## src/rtl/ten_gig_drp_pkg.sv

```systemverilog
// Shared types and default sizing for the 10G PCS/PMA DRP arbiter.
package ten_gig_drp_pkg;

  localparam int unsigned DEF_ADDR_W      = 16;
  localparam int unsigned DEF_DATA_W      = 16;
  localparam int unsigned DEF_TIMEOUT_CYC = 1023;

  typedef enum logic [1:0] {
    IDLE      = 2'd0,
    CORE_OWN  = 2'd1,
    USR_ISSUE = 2'd2,
    USR_WAIT  = 2'd3
  } drp_state_e;

endpackage

```

## src/rtl/drp_timeout_cnt.sv

```systemverilog
// Watchdog counter for an outstanding DRP access: counts enabled cycles and
// pulses o_expire in the LIMIT-th consecutive enabled cycle without a clear.
module drp_timeout_cnt
  import ten_gig_drp_pkg::*;
#(
  parameter int unsigned LIMIT = DEF_TIMEOUT_CYC
) (
  input  logic i_sys_clk,
  input  logic i_rst_n,
  input  logic i_clr,
  input  logic i_en,
  output logic o_expire
);

  localparam int unsigned CNT_W = $clog2(LIMIT + 1);

  logic [CNT_W-1:0] cnt_q, cnt_d;

  // cnt_q holds the number of waited cycles already completed
  assign o_expire = i_en && !i_clr && (cnt_q == CNT_W'(LIMIT - 1));

  always_comb begin
    cnt_d = cnt_q;
    if (i_clr || o_expire) begin
      cnt_d = '0;
    end else if (i_en) begin
      cnt_d = cnt_q + CNT_W'(1);
    end
  end

  always_ff @(posedge i_sys_clk or negedge i_rst_n) begin
    if (!i_rst_n) begin
      cnt_q <= '0;
    end else begin
      cnt_q <= cnt_d;
    end
  end

endmodule

```

## src/rtl/ten_gig_drp_arbiter.sv

```systemverilog
// Arbitrates the GT DRP port between the PCS/PMA core (multi-access tenure) and
// a user requester (single atomic access). Define DRP_TIMEOUT_EN for the DRDY watchdog.
module ten_gig_drp_arbiter
  import ten_gig_drp_pkg::*;
#(
  parameter int unsigned TIMEOUT_CYC = DEF_TIMEOUT_CYC,
  parameter int unsigned ADDR_W      = DEF_ADDR_W,
  parameter int unsigned DATA_W      = DEF_DATA_W
) (
  input  logic              i_sys_clk,
  input  logic              i_rst_n,
  input  logic              i_core_req,
  output logic              o_core_gnt,
  input  logic              i_core_den,
  input  logic              i_core_dwe,
  input  logic [ADDR_W-1:0] i_core_daddr,
  input  logic [DATA_W-1:0] i_core_di,
  output logic              o_core_drdy,
  output logic [DATA_W-1:0] o_core_drpdo,
  input  logic              i_usr_req,
  input  logic              i_usr_we,
  input  logic [ADDR_W-1:0] i_usr_addr,
  input  logic [DATA_W-1:0] i_usr_wdata,
  output logic              o_usr_ack,
  output logic [DATA_W-1:0] o_usr_rdata,
  output logic              o_usr_err,
  output logic              o_gt_den,
  output logic              o_gt_dwe,
  output logic [ADDR_W-1:0] o_gt_daddr,
  output logic [DATA_W-1:0] o_gt_di,
  input  logic              i_gt_drdy,
  input  logic [DATA_W-1:0] i_gt_drpdo,
  output logic              o_drp_timeout
);

  drp_state_e        state_q, state_d;
  logic              last_owner_q, last_owner_d;   // 1 = user owned last
  logic              outstanding_q, outstanding_d;
  logic              core_gnt_q, core_gnt_d;
  logic              usr_we_q, usr_we_d;
  logic [ADDR_W-1:0] usr_addr_q, usr_addr_d;
  logic [DATA_W-1:0] usr_wdata_q, usr_wdata_d;
  logic              usr_den_q, usr_den_d;
  logic              usr_ack_q, usr_ack_d;
  logic [DATA_W-1:0] usr_rdata_q, usr_rdata_d;
  logic              usr_err_q, usr_err_d;
  logic              drp_timeout_q, drp_timeout_d;
  logic              usr_req_eff;
  logic              timeout_expire;

`ifdef DRP_TIMEOUT_EN
  logic cnt_en, cnt_clr;

  assign cnt_en  = (state_q == USR_WAIT) || (core_gnt_q && outstanding_q);
  assign cnt_clr = !cnt_en || i_gt_drdy;

  drp_timeout_cnt #(
    .LIMIT(TIMEOUT_CYC)
  ) u_timeout_cnt (
    .i_sys_clk(i_sys_clk),
    .i_rst_n  (i_rst_n),
    .i_clr    (cnt_clr),
    .i_en     (cnt_en),
    .o_expire (timeout_expire)
  );
`else
  assign timeout_expire = 1'b0;
`endif

  // The ack cycle is already IDLE; masking the still-high request there keeps
  // one completed access from being replayed and forces the idle gap.
  assign usr_req_eff = i_usr_req && !usr_ack_q;

  // NOTE: every _d gets a default first so no path through the case can infer a latch.
  always_comb begin
    state_d       = state_q;
    last_owner_d  = last_owner_q;
    outstanding_d = outstanding_q;
    usr_we_d      = usr_we_q;
    usr_addr_d    = usr_addr_q;
    usr_wdata_d   = usr_wdata_q;
    usr_den_d     = 1'b0;
    usr_ack_d     = 1'b0;
    usr_rdata_d   = '0;
    usr_err_d     = 1'b0;
    drp_timeout_d = drp_timeout_q || timeout_expire;

    unique case (state_q)
      IDLE: begin
        if (i_core_req && (!usr_req_eff || last_owner_q)) begin
          state_d      = CORE_OWN;
          last_owner_d = 1'b0;
        end else if (usr_req_eff) begin
          state_d      = USR_ISSUE;
          last_owner_d = 1'b1;
          usr_we_d     = i_usr_we;
          usr_addr_d   = i_usr_addr;
          usr_wdata_d  = i_usr_wdata;
        end
      end
      CORE_OWN: begin
        // A strobe in the same cycle as DRDY starts a new access.
        outstanding_d = (outstanding_q && !i_gt_drdy && !timeout_expire) || i_core_den;
        if (!i_core_req && !outstanding_d) begin
          state_d = IDLE;
        end
      end
      USR_ISSUE: begin
        usr_den_d = 1'b1;
        state_d   = USR_WAIT;
      end
      USR_WAIT: begin
        if (i_gt_drdy) begin
          usr_ack_d   = 1'b1;
          usr_rdata_d = usr_we_q ? '0 : i_gt_drpdo;
          state_d     = IDLE;
        end else if (timeout_expire) begin
          usr_ack_d = 1'b1;
          usr_err_d = 1'b1;
          state_d   = IDLE;
        end
      end
      default: state_d = IDLE;
    endcase

    core_gnt_d = (state_d == CORE_OWN);
  end

  // NOTE: sequential state uses <= only, so every flop samples pre-edge values.
  always_ff @(posedge i_sys_clk or negedge i_rst_n) begin
    if (!i_rst_n) begin
      state_q       <= IDLE;
      last_owner_q  <= 1'b0;
      outstanding_q <= 1'b0;
      core_gnt_q    <= 1'b0;
      usr_we_q      <= 1'b0;
      usr_addr_q    <= '0;
      usr_wdata_q   <= '0;
      usr_den_q     <= 1'b0;
      usr_ack_q     <= 1'b0;
      usr_rdata_q   <= '0;
      usr_err_q     <= 1'b0;
      drp_timeout_q <= 1'b0;
    end else begin
      state_q       <= state_d;
      last_owner_q  <= last_owner_d;
      outstanding_q <= outstanding_d;
      core_gnt_q    <= core_gnt_d;
      usr_we_q      <= usr_we_d;
      usr_addr_q    <= usr_addr_d;
      usr_wdata_q   <= usr_wdata_d;
      usr_den_q     <= usr_den_d;
      usr_ack_q     <= usr_ack_d;
      usr_rdata_q   <= usr_rdata_d;
      usr_err_q     <= usr_err_d;
      drp_timeout_q <= drp_timeout_d;
    end
  end

  assign o_core_gnt    = core_gnt_q;
  assign o_core_drdy   = core_gnt_q && (i_gt_drdy || timeout_expire);
  assign o_core_drpdo  = (core_gnt_q && i_gt_drdy) ? i_gt_drpdo : '0;

  assign o_usr_ack     = usr_ack_q;
  assign o_usr_rdata   = usr_rdata_q;
  assign o_usr_err     = usr_err_q;
  assign o_drp_timeout = drp_timeout_q;

  // Address and data are zeroed outside a strobe so the GT only sees live accesses.
  assign o_gt_den   = core_gnt_q ? i_core_den : usr_den_q;
  assign o_gt_dwe   = core_gnt_q ? (i_core_den && i_core_dwe) : (usr_den_q && usr_we_q);
  assign o_gt_daddr = core_gnt_q ? (i_core_den ? i_core_daddr : '0)
                                 : (usr_den_q  ? usr_addr_q   : '0);
  assign o_gt_di    = core_gnt_q ? (i_core_den ? i_core_di    : '0)
                                 : (usr_den_q  ? usr_wdata_q  : '0);

endmodule

```

## config.mk

```make
export PLATFORM = ihp-sg13g2
export DESIGN_NAME = ten_gig_drp_arbiter
export DESIGN_NICKNAME = d
export VERILOG_FILES = /design/src/rtl/ten_gig_drp_pkg.sv /design/src/rtl/drp_timeout_cnt.sv /design/src/rtl/ten_gig_drp_arbiter.sv
export SDC_FILE = /design/constraint.sdc
export NUM_CORES = 1
export LEC_CHECK = 0
export BUFFER_PORTS_ARGS = -buffer_cell sg13g2_buf_4
export CAP_MARGIN = 20
export CORE_ASPECT_RATIO = 1.4
export CORE_UTILIZATION = 46
export CTS_CLUSTER_SIZE = 4
export DETAILED_ROUTE_END_ITERATION = 12
export PLACE_DENSITY = 0.82
export SLEW_MARGIN = 30
export SYNTH_ARGS = -nofsm -noshare
export SYNTH_HDL_FRONTEND = slang
export SYNTH_SLANG_ARGS = --single-unit
export TNS_END_PERCENT = 30
```

## constraint.sdc

```tcl
create_clock -name i_sys_clk -period 1.2 [get_ports i_sys_clk]
set_input_delay 0.06 -clock i_sys_clk [delete_from_list [all_inputs] [get_ports i_sys_clk]]
set_output_delay 0.06 -clock i_sys_clk [all_outputs]
set_load 0.05 [all_outputs]
```

### Word level (Yosys, flattened, before mapping)

Index checks and enable logic that the tools add are counted.

* equal/unequal tests: 4
* multiplexer cells: 22
* reduce and logical (&&, ||, !) cells: 18
* bitwise logic cells: 1

Operators with widths (number)
* 16-bit two-way mux: 10
* 2-bit two-way mux: 4
* 2-bit one-hot mux with 4 select lines: 1
* 1-bit logical AND: 7
* 1-bit two-way mux: 7
* 1-bit zero test: 5
* 2-bit by 1-bit == test with 1-bit output (second input constant): 2
* 2-bit == test (second input constant): 2
* 3-bit AND reduction: 1
* 2-bit zero test: 1
* 1-bit logical OR: 2
* 2-bit AND reduction: 1
* 2-bit nonzero test: 1
* 1-bit NOT: 1

* output and inout bits: 71
* word-level logic and storage cells: 55
* bits of input ports: 88
* flip-flop bits (word level): 56

### Logic depth before layout (Yosys ltp)

Gate-level depths: netlist of run 1.

* depth in word-level cells: 8
* gate-level depth with buffers: 5
* mapped depth without buffers: 3

### Worst setup path after synthesis of run 1

OpenSTA, ideal clock, no wires.

* path kind: flip-flop to output port
* start point: register core_gnt_q, in the netlist o_core_gnt
* end point: output port o_core_drpdo[10]
* buffers on the path: 2
* arrival: 1.143 ns
* path slack: -0.003 ns
* cell stages (with the launch flop): 5
* path through: dfrbpq_1 > and2_1 > buf_1 > buf_1 > and2_1

* word-level cells in the longest chain between the ends: 2

RTL lines
* start, declared: line ten_gig_drp_arbiter.sv:39 `logic core_gnt_q, core_gnt_d;`
* start signal, assigned: line ten_gig_drp_arbiter.sv:148 `core_gnt_q <= core_gnt_d;`
* 1-bit logical AND
* net o_core_drdy: line ten_gig_drp_arbiter.sv:18 `output logic o_core_drdy,`
* 16-bit two-way mux: line ten_gig_drp_arbiter.sv:162 `assign o_core_drpdo = (core_gnt_q && i_gt_drdy) ? i_gt_drpdo : '0;`
* end, declared: line ten_gig_drp_arbiter.sv:19 `output logic [DATA_W-1:0] o_core_drpdo,`

The timed path passes the listed nets, and every way through them passes these cells.

### Worst setup path after layout of run 1

* start point: register core_gnt_q, in the netlist o_core_gnt
* end point: output port o_gt_di[5]

* word-level cells in the longest chain between the ends: 1

RTL lines
* 16-bit two-way mux: line ten_gig_drp_arbiter.sv:174 `assign o_gt_di = core_gnt_q ? (i_core_den ? i_core_di : '0)`
* end, declared: line ten_gig_drp_arbiter.sv:30 `output logic [DATA_W-1:0] o_gt_di,`

No other way between the ends.

==> results by group, run 1 <==
Power
  • Worst vdd ir: 6107 uV
  • Power Density: 877.2 mW/mm2
  • P_leak: 0.2265 uW

Cells and area
  • Layout cell share with drive strength beyond 1: 41.76%
  • Seq. cell area: 0.002745 mm2
  • ANT cells: 0
  • Final core occ: 78.53%
  • Fin nets: 545
  • Fillers: 360
  • Multi-input gate area: 0.001520 mm2
  • Final instance area: 0.007818 mm2
  • Synth-to-layout area growth: 65.41%

Worst setup path
  • Crit Path Max Fanout: 7
  • WP data arrival: 1.04 ns
  • Worst setup SP type: flip-flop
  • Critical path type: reg2out
  • Setup crit end kind: output port
  • Worst path required time: 1.14 ns

STA
  • Hold violation total from the final report: 0
  • Pins over their fanout limit: 0
  • Worst-margin pin slew: 0.2375 ns
  • Final Cycle Share: 91.64%
  • Fin crit period: 1.100 ns
  • RSZ-0062 raised after global routing: true
  • Relative slew slack: 90.53%
  • Slew Viols, Final: 0
  • Clock Skew: 0.005054 ns
  • Setup Viol. Count Final: 0
  • Fmax: 909.3 MHz

Placed design
  • Placed inst area: 0.007022 mm2
  • Detailed placement HPWL: 10.18 mm
  • Final GP Congestion: 0.5866
  • PortBufs: 156

GRT
  • Initial antenna violation count: 0
  • Vias in the first global route: 2,281
  • Global-route usage over all layers: 8.783%
  • GR Overflow Total: 0
  • Largest net degree at the start of global routing: 9
  • First-pass GRT wire length: 17.52 mm

CTS
  • CTS tree: done
  • Clk sinks: 56
  • Clock latency on the worst-skew pair: 0.24 ns
  • Clock Path Buffers: 2
  • Clock root cell: buf_4
  • Htree depth: 3
  • Clock-pin slew on the worst setup and hold paths: 0.05 ns
  • TritonCTS Buffers: 9

Floorplan
  • Io pins: 159
  • Die Footprint: 0.01870 mm2
  • Die width: 120.7 um
  • # Taps: 0
  • Chip Height: 154.9 um
  • Num rows: 31
  • Starting density of the core: 47.48%
  • Core area: 0.009956 mm2

Synth
  • Synth Cell Area: 0.004727 mm2
  • Post-synth top area share: 58.06%
  • Post-synth top flop: dfrbpq_1
  • Top-count cell post-synth: dfrbpq_1
  • Synth Area per Inst: 20.20 um2
  • Netlist cell types: 24
  • Synth top area cells: dfrbpq_1 (58%), mux2_1 (11%), a22oi_1 (7.6%), and2_1 (6.7%), inv_1 (4.0%)
  • Sequential area share after synthesis: 58.06%
  • Dominant cell type by area after synthesis: dfrbpq_1
  • Flops & latches, synth: 56
  • Cell count after synthesis: 234
  • Top post-synthesis cells by count: dfrbpq_1 (56), and2_1 (35), inv_1 (35), a22oi_1 (33), mux2_1 (29)
  • Yosys warnings: 1

Outcome
  • Status: complete, no violations

Drt
  • Metal3 routed WL: 4.983 mm
  • Final ANT Viol Nets: 0
  • DRC: 0
  • DR vias: 2,397
  • Metal4 wire len: 423 um
  • Wire per inst: 28.16 um
  • Starting DRT DRC Count: 119
  • Wl on Metal2: 7.406 mm
  • Drt first pass iters: 4
  • Top sig layer: Metal4
  • Post-DR vias/cell: 5.268
  • Routed WL: 12.81 mm

Min path
  • Hold crit path type: in2reg

Job
  • Max cap viols: 0
-- layout make-up --
cell class,instances,area share [%]
Timing Repair Buffer,228,41.15
Sequential cell,56,35.11
Multi-Input combinational cell,125,19.45
Inverter,35,2.437
Clock buffer,9,1.671
Tie cell,2,0.1857
-- final timing paths --
path,startpoint,to,slack (ns),depth (start not counted)
max,o_core_gnt,o_gt_di[5],0.10,6
min,i_core_den,outstanding_q,0.01,3
max reg2reg,state_q[0],usr_addr_q[5],0.13,5
min reg2reg,outstanding_q,outstanding_q,0.30,2
max in group asynchronous,i_rst_n,usr_wdata_q[13],0.75,3
min in group asynchronous,i_rst_n,outstanding_q,0.03,1
-- power by group --
group	switching (uW)	internal (uW)
logic	1260	1210
registers	283	3460
clock network	361	276
-- kinds of logic (layout without fill, tap and decap cells) --
logic type             count (synthesis)  after routing  synth area share (%)
and+or+nand+nor                       53             53                 10.37
muxes                                 33             33                 12.82
other                                  1              2                0.1536
buffers and inverters                 52            272                 9.753
DFF                                   56             56                 58.06
AOI/OAI and AO/OA                     39             39                 8.844
-- metrics by stage --
| stage | hold slack (ns) | setup TNS, ns | std cells | setup slack [ns] | power, uW |
|---|---|---|---|---|---|
| floorplan | 0.1465 | 0 | 235 | 0.1143 | 5263 |
| global placement | 0.2128 | 0 | 407 | 0.1449 | 6054 |
| detailed placement | 0.2138 | 0 | 407 | 0.08084 | 6117 |
| CTS | 0.005259 | 0 | 433 | 0.002850 | 6784 |
| global route | 0.0003197 | -0.008382 | 455 | -0.005400 | 7162 |
| finish | 0.01194 | 0 | 455 | 0.1003 | 6858 |
-- critical path, stage by stage (launching register included) --
cell and delay (ns):
dfrbpq_2 0.22, and2_2 0.17, buf_8 0.11, buf_2 0.09, a22oi_1 0.06, inv_1 0.04
buf_4 0.12
-- sequential cells by signal, indices dropped and copies added (netlist names) --
| signal | flops |
|---|---|
| usr_we_q | 1 |
| outstanding_q | 1 |
| o_core_gnt | 1 |
| o_usr_ack | 1 |
| usr_den_q | 1 |
| usr_wdata_q | 16 |
| state_q | 2 |
| usr_addr_q | 16 |
| last_owner_q | 1 |
| o_usr_rdata | 16 |
-- metal layers --
layer / up-vias / track usage (%)
Metal1: 1270 / -
Metal2: 1058 / 24.46
Metal3: 69 / 11.98
Metal4: 0 / 0
Metal5: - / 0
-- cells in the final DEF (no fill, tap or decap), drive strengths merged --
master,count
a22oi,33
and3,1
buf,199
nand2b,1
inv,35
nand3b,1
o21ai,3
nor2,3
a21oi,2
and2,35
or2,1
dlygate4sd3,38
nor4,2
nor3,1
a221oi,1
dfrbpq,56
tielo,2
nand2,4
nor2b,4
mux2,33
-- repair_timing --
action                                 in CTS  in global routing
setup buffers                               1                  0
gates resized for setup                     2                 12
endpoints found under the hold margin      16                 22
pin swaps                                   1                  1
setup endpoints to repair                  21                 44
cloned                                      0                  0
hold buffers                               16                 22
Note: power is estimated with default switching activity, not from simulation.
==> run 2: changes to the inputs <==
--- a/config.mk
+++ b/config.mk
@@ -9,6 +9,7 @@
 export CAP_MARGIN = 20
 export CORE_ASPECT_RATIO = 1.4
 export CORE_UTILIZATION = 46
+export CTS_BUF_LIST = sg13g2_buf_16
 export CTS_CLUSTER_SIZE = 4
 export DETAILED_ROUTE_END_ITERATION = 12
 export PLACE_DENSITY = 0.82
==> run 2 against run 1 <==
  * Die area is the same
  * Maximum frequency grew 1.1%
  * Core utilization shrank 3.6 points
  * Clock skew shrank 0.0025 ns
  * Critical path depth shrank 1
  * Clock-buffer cell count is the same
  * Critical path type is now reg2reg
  * Critical endpoint is now usr_wdata_q[10]
  * Largest cell class is now registers
  * Largest power group unchanged
==> results by group, run 2 (synthesis gave the netlist of run 1 again) <==
Worst setup path
  • Setup crit end kind: flip-flop
  • Worst setup SP type: flip-flop
  • Worst r2r dst: usr_wdata_q[10]
  • WP data arrival: 1.13 ns
  • Worst path required time: 1.24 ns
  • Cells on worst reg2reg path: 5
  • Critical path type: reg2reg
  • Crit Path Max Fanout: 8
  • R2r setup slk: 0.11 ns
  • Reg2reg start: state_q[0]

Power
  • P_leak: 0.2385 uW
  • Power Density: 1029 mW/mm2
  • Worst vdd ir: 9652 uV

GRT
  • Global-route usage over all layers: 8.558%
  • Initial antenna violation count: 0
  • GR Overflow Total: 0
  • First-pass GRT wire length: 17.06 mm
  • Vias in the first global route: 2,238
  • Largest net degree at the start of global routing: 9

STA
  • Setup Viol. Count Final: 0
  • Final Cycle Share: 90.68%
  • Slew Viols, Final: 0
  • Fin crit period: 1.088 ns
  • Final WS setup: 0.1118 ns
  • Final setup TNS: 0 ns
  • Clock Skew: 0.002554 ns
  • Worst-margin pin slew: 0.2327 ns
  • RSZ-0062 raised after global routing: false
  • Relative slew slack: 90.72%
  • Fmax: 918.9 MHz
  • Pins over their fanout limit: 0
  • Hold violation total from the final report: 0

CTS
  • TritonCTS Buffers: 9
  • CTS tree: done
  • Clock latency on the worst-skew pair: 0.16 ns
  • Htree depth: 3
  • Clock root cell: buf_16
  • Clock-pin slew on the worst setup and hold paths: 0.02 ns
  • Clk sinks: 56
  • Clock Path Buffers: 2
  • CTS Hold Bufs: 0

Drt
  • Routed WL: 11.56 mm
  • Post-DR vias/cell: 5.134
  • Final ANT Viol Nets: 0
  • Drt first pass iters: 4
  • Wire per inst: 27.65 um
  • DR vias: 2,146
  • DRC: 0
  • Starting DRT DRC Count: 104

Cells and area
  • Fin nets: 508
  • Fillers: 411
  • Final core occ: 74.92%
  • ANT cells: 0
  • Layout cell share with drive strength beyond 1: 43.78%
  • Synth-to-layout area growth: 57.81%
  • Commonest non-fill, non-tap cell in the layout: buf_4
  • Commonest non-fill, non-tap cells in the layout: buf_4 (157), dfrbpq_1 (56), inv_1 (35), and2_1 (34), a22oi_1 (33)

Floorplan
  • Num rows: 31
  • # Taps: 0
  • Die Footprint: 0.01870 mm2
  • Chip Height: 154.9 um
  • Die width: 120.7 um
  • Core area: 0.009956 mm2
  • Io pins: 159
  • Starting density of the core: 47.48%

Placed design
  • PortBufs: 156
  • Post-place setup slack: 0.08084 ns
  • Final GP Congestion: 0.5866
  • Detailed placement HPWL: 10.18 mm

Min path
  • Hold crit path type: in2reg
  • Hold path depth: 2
  • Worst hold path startpoint: i_gt_drpdo[13]
  • Hold Path Sink: o_usr_rdata[13]

Job
  • Max cap viols: 0

Outcome
  • Status: complete, no violations
## run 2: metal layers
layer / GRT usage (%) / part of all wire, % / routed length (um)
Metal4: 0 / 0.85 / 98
Metal3: 12.35 / 41 / 4754
Metal2: 22.97 / 58 / 6705
Metal5: 0 / 0 / 0
## run 2: worst max path at each step
stage               startpoint                to
detailed placement  state_q[0]     usr_addr_q[5]
global placement    state_q[0]     usr_addr_q[4]
floorplan           o_core_gnt  o_core_drpdo[10]
CTS                 o_core_gnt    o_gt_daddr[11]
global route        state_q[0]   usr_wdata_q[10]
finish              state_q[0]   usr_wdata_q[10]
## run 2: cell type report
type / instances / area (um2) / share of cell area (%)
Clock buffer: 9 / 408.2 / 5.473
Inverter: 35 / 190.5 / 2.554
Multi-Input combinational cell: 125 / 1517 / 20.34
Sequential cell: 56 / 2743 / 36.78
Tie cell: 2 / 14.52 / 0.1946
Timing Repair Buffer: 191 / 2586 / 34.66
## run 2: critical path: stages (launching register included)
cell      delay [ns]
dfrbpq_1        0.24
nor2_2          0.11
nand3b_1        0.12
buf_1           0.14
buf_1           0.19
mux2_1          0.17
## run 2: power breakdown
part	internal (uW)	total [uW]	switching, uW
sequential	3480	3760	277
combinational	1130	2350	1220
clock	1090	1570	486
total	5690	7680	1980
## run 2: timing repair
item                       CTS  global route
setup buffers                0             2
pin swaps                    0             1
setup endpoints to repair    4            17
resized for setup            1             5
## run 2: stage by stage
stage                     hold slack, ns  cells  total power, uW  instance area, um2
after detailed placement          0.2138    407             6117                7022
after CTS                        0.03831    416             7710                7432
final                            0.04846    418             7678                7459
after global placement            0.2128    407             6054                7022
after floorplan                   0.1465    235             5263                4736
after global routing             0.03768    418             7992                7459
==> run 3: changes to the inputs <==
--- a/config.mk
+++ b/config.mk
@@ -5,10 +5,11 @@
 export SDC_FILE = /design/constraint.sdc
 export NUM_CORES = 1
 export LEC_CHECK = 0
+export ABC_AREA = 1
 export BUFFER_PORTS_ARGS = -buffer_cell sg13g2_buf_4
 export CAP_MARGIN = 20
 export CORE_ASPECT_RATIO = 1.4
-export CORE_UTILIZATION = 46
+export CORE_UTILIZATION = 47
 export CTS_BUF_LIST = sg13g2_buf_16
 export CTS_CLUSTER_SIZE = 4
 export DETAILED_ROUTE_END_ITERATION = 12
==> run 3 against run 2 <==
  * Maximum frequency shrank 0.25%
  * Clock-buffer cell count is the same
  * Non-clock buffer count grew 4
  * Register-to-register slack is essentially flat
  * Worst setup slack lost 0.0027 ns
  * Critical endpoint is now usr_wdata_q[2]
  * Highest routed layer unchanged
==> results by group, run 3 <==
Outcome
  • Status: complete, no violations

Power
  • Power Density: 996.7 mW/mm2
  • Seq pwr share: 46.2%
  • P_leak: 0.2218 uW
  • Worst vdd ir: 19,600 uV
  • Clock power share: 20.1%
  • Internal Power: 5477 uW
  • Switching portion of total power: 29.94%
  • Comb pwr share: 33.7%
  • Switching power: 2340 uW

STA
  • Setup Viol. Count Final: 0
  • Fin crit period: 1.091 ns
  • Final Cycle Share: 90.91%
  • Final setup TNS: 0 ns
  • Slew Viols, Final: 0
  • Hold violation total from the final report: 0
  • Worst-margin pin slew: 0.2206 ns
  • Fmax: 916.6 MHz
  • Relative slew slack: 91.20%
  • Pins over their fanout limit: 0
  • Clock Skew: 0.002186 ns
  • RSZ-0062 raised after global routing: false

GRT
  • Vias in the first global route: 2,822
  • GR Overflow Total: 0
  • Largest net degree at the start of global routing: 9
  • First-pass GRT wire length: 19.80 mm
  • Global-route usage over all layers: 9.532%
  • Initial antenna violation count: 0

CTS
  • Setup bufs post-CTS: 0
  • Clock Path Buffers: 2
  • CTS Hold Bufs: 0
  • TritonCTS Buffers: 9
  • CTS tree: done
  • CTS-repair resized insts: 1
  • Clock root cell: buf_16
  • Clock-pin slew on the worst setup and hold paths: 0.02 ns
  • Clk sinks: 56
  • Htree depth: 3
  • Clock latency on the worst-skew pair: 0.16 ns

Synth
  • Flops & latches, synth: 56
  • Post-synth top flop: dfrbpq_1
  • Top-count cell post-synth: nand2_1
  • Synth Cell Area: 0.005008 mm2
  • Synth top area cells: dfrbpq_1 (55%), nand2_1 (16%), nand3_1 (6.5%), o21ai_1 (6.2%), inv_1 (6.1%)
  • Top post-synthesis cells by count: nand2_1 (110), dfrbpq_1 (56), inv_1 (56), nand3_1 (36), nor2_1 (35)
  • Post-synth top area share: 54.78%
  • Cell count after synthesis: 358
  • Yosys warnings: 1
  • Sequential area share after synthesis: 54.78%
  • Dominant cell type by area after synthesis: dfrbpq_1
  • Synth Area per Inst: 13.99 um2
  • Netlist cell types: 17

Worst setup path
  • CP peak stage delay: 0.22 ns
  • Worst path required time: 1.24 ns
  • Setup crit end kind: flip-flop
  • Bufs and invs on worst path: 3
  • WP data arrival: 1.13 ns
  • Worst path top cell family by delay: buffers and inverters
  • Slowest CP cell: buf_1
  • CP Cell Sequence: inv_1, nand3_1, nand2_1, buf_1, buf_1, nand3_1, nand2_1
  • Critical path type: reg2reg
  • Crit Path Max Fanout: 8
  • Worst setup SP type: flip-flop

Cells and area
  • Final Non-Filler Cells: 543
  • Layout cell share with drive strength beyond 1: 33.15%
  • Commonest non-fill, non-tap cell in the layout: buf_4
  • Commonest non-fill, non-tap cells in the layout: buf_4 (158), nand2_1 (110), dfrbpq_1 (56), inv_1 (55), nand3_1 (36)
  • Final core occ: 77.05%
  • ANT cells: 0
  • Synth-to-layout area growth: 56.63%
  • Fin nets: 633

Floorplan
  • Io pins: 159
  • Die Footprint: 0.01921 mm2
  • Die width: 122.2 um
  • Num rows: 31
  • Starting density of the core: 49.19%
  • Core area: 0.01018 mm2
  • # Taps: 0
  • Chip Height: 157.1 um

Drt
  • Metal4 wire len: 218 um
  • Metal3 routed WL: 4.640 mm
  • Wl on Metal2: 8.297 mm
  • Routed WL: 13.16 mm
  • DRC: 0
  • Drt first pass iters: 4
  • DR vias: 2,741
  • Starting DRT DRC Count: 147
  • Post-DR vias/cell: 5.048
  • Final ANT Viol Nets: 0
  • Wire per inst: 24.23 um

Min path
  • Hold crit path type: in2reg

Placed design
  • Dpl cells: 534
  • Final GP Congestion: 0.5118
  • Detailed placement HPWL: 11.47 mm
  • PortBufs: 156

Job
  • Max cap viols: 0
-- run 3: metal layers --
layer | share of wire, % | vias to the layer above | GRT usage (%)
Metal5 | 0 | - | 0
Metal4 | 1.7 | 0 | 0
Metal3 | 35 | 30 | 12.46
Metal2 | 63 | 1211 | 27.19
Metal1 | - | 1500 | -
-- run 3: per-stage QoR --
stage	area [um2]	hold slack (ns)	power [uW]	setup slack (ns)
3_5_place_dp	7426	0.2265	6266	0.1279
3_3_place_gp	7426	0.2216	6190	0.2064
2_1_floorplan	5015	0.1567	5186	0.05055
5_1_grt	7844	0.04232	8190	0.005888
6_report	7844	0.06160	7817	0.1090
4_1_cts	7836	0.04762	7864	0.06601
-- run 3: worst paths after layout --
path                            depth (start not counted)      startpoint  slack (ns)         endpoint
worst max-delay path                                    7    last_owner_q        0.11   usr_wdata_q[2]
worst min-delay path                                    3  i_gt_drpdo[12]        0.06  o_usr_rdata[12]
worst min register to register                          1      state_q[0]        0.26        usr_den_q
max in group asynchronous                               3         i_rst_n        0.64   usr_wdata_q[7]
min in group asynchronous                               1         i_rst_n        0.11   usr_wdata_q[0]
worst max register to register                          7    last_owner_q        0.11   usr_wdata_q[2]
-- run 3: kinds of logic (layout without fill, tap and decap cells) --
group           after synthesis  count (layout)  synth area share (%)
compound gates               34              34                 6.159
buf+inv                      78             262                 9.565
flops                        56              56                 54.78
mux                           1               1                0.3623
other cells                   1               2                0.1449
simple gates                188             188                 28.99
-- run 3: power groups by stage --
| stage | Combinational [uW] | Clock, uW | Sequential (uW) |
|---|---|---|---|
| CTS | 2650 | 1600 | 3620 |
| floorplan | 1500 | 0 | 3680 |
| global route | 2860 | 1660 | 3660 |
| finish | 2630 | 1570 | 3610 |
| global placement | 2580 | 0 | 3610 |
| detailed placement | 2640 | 0 | 3630 |
-- run 3: worst register-to-register path, stage delays in order (launching register included) --
cell	delay, ns
dfrbpq_1	0.18
inv_1	0.04
nand3_1	0.10
nand2_1	0.07
buf_1	0.18
buf_1	0.22
nand3_1	0.11
nand2_1	0.06
-- run 3: cell type report --
class / instances / area, um2
flip-flops and latches: 56 / 2743
repair buffers: 195 / 2575
inverters: 58 / 324.8
fillers: 440 / 2337
multi-input cells: 223 / 1778
clock buffers: 9 / 408.2
tie cells: 2 / 14.52
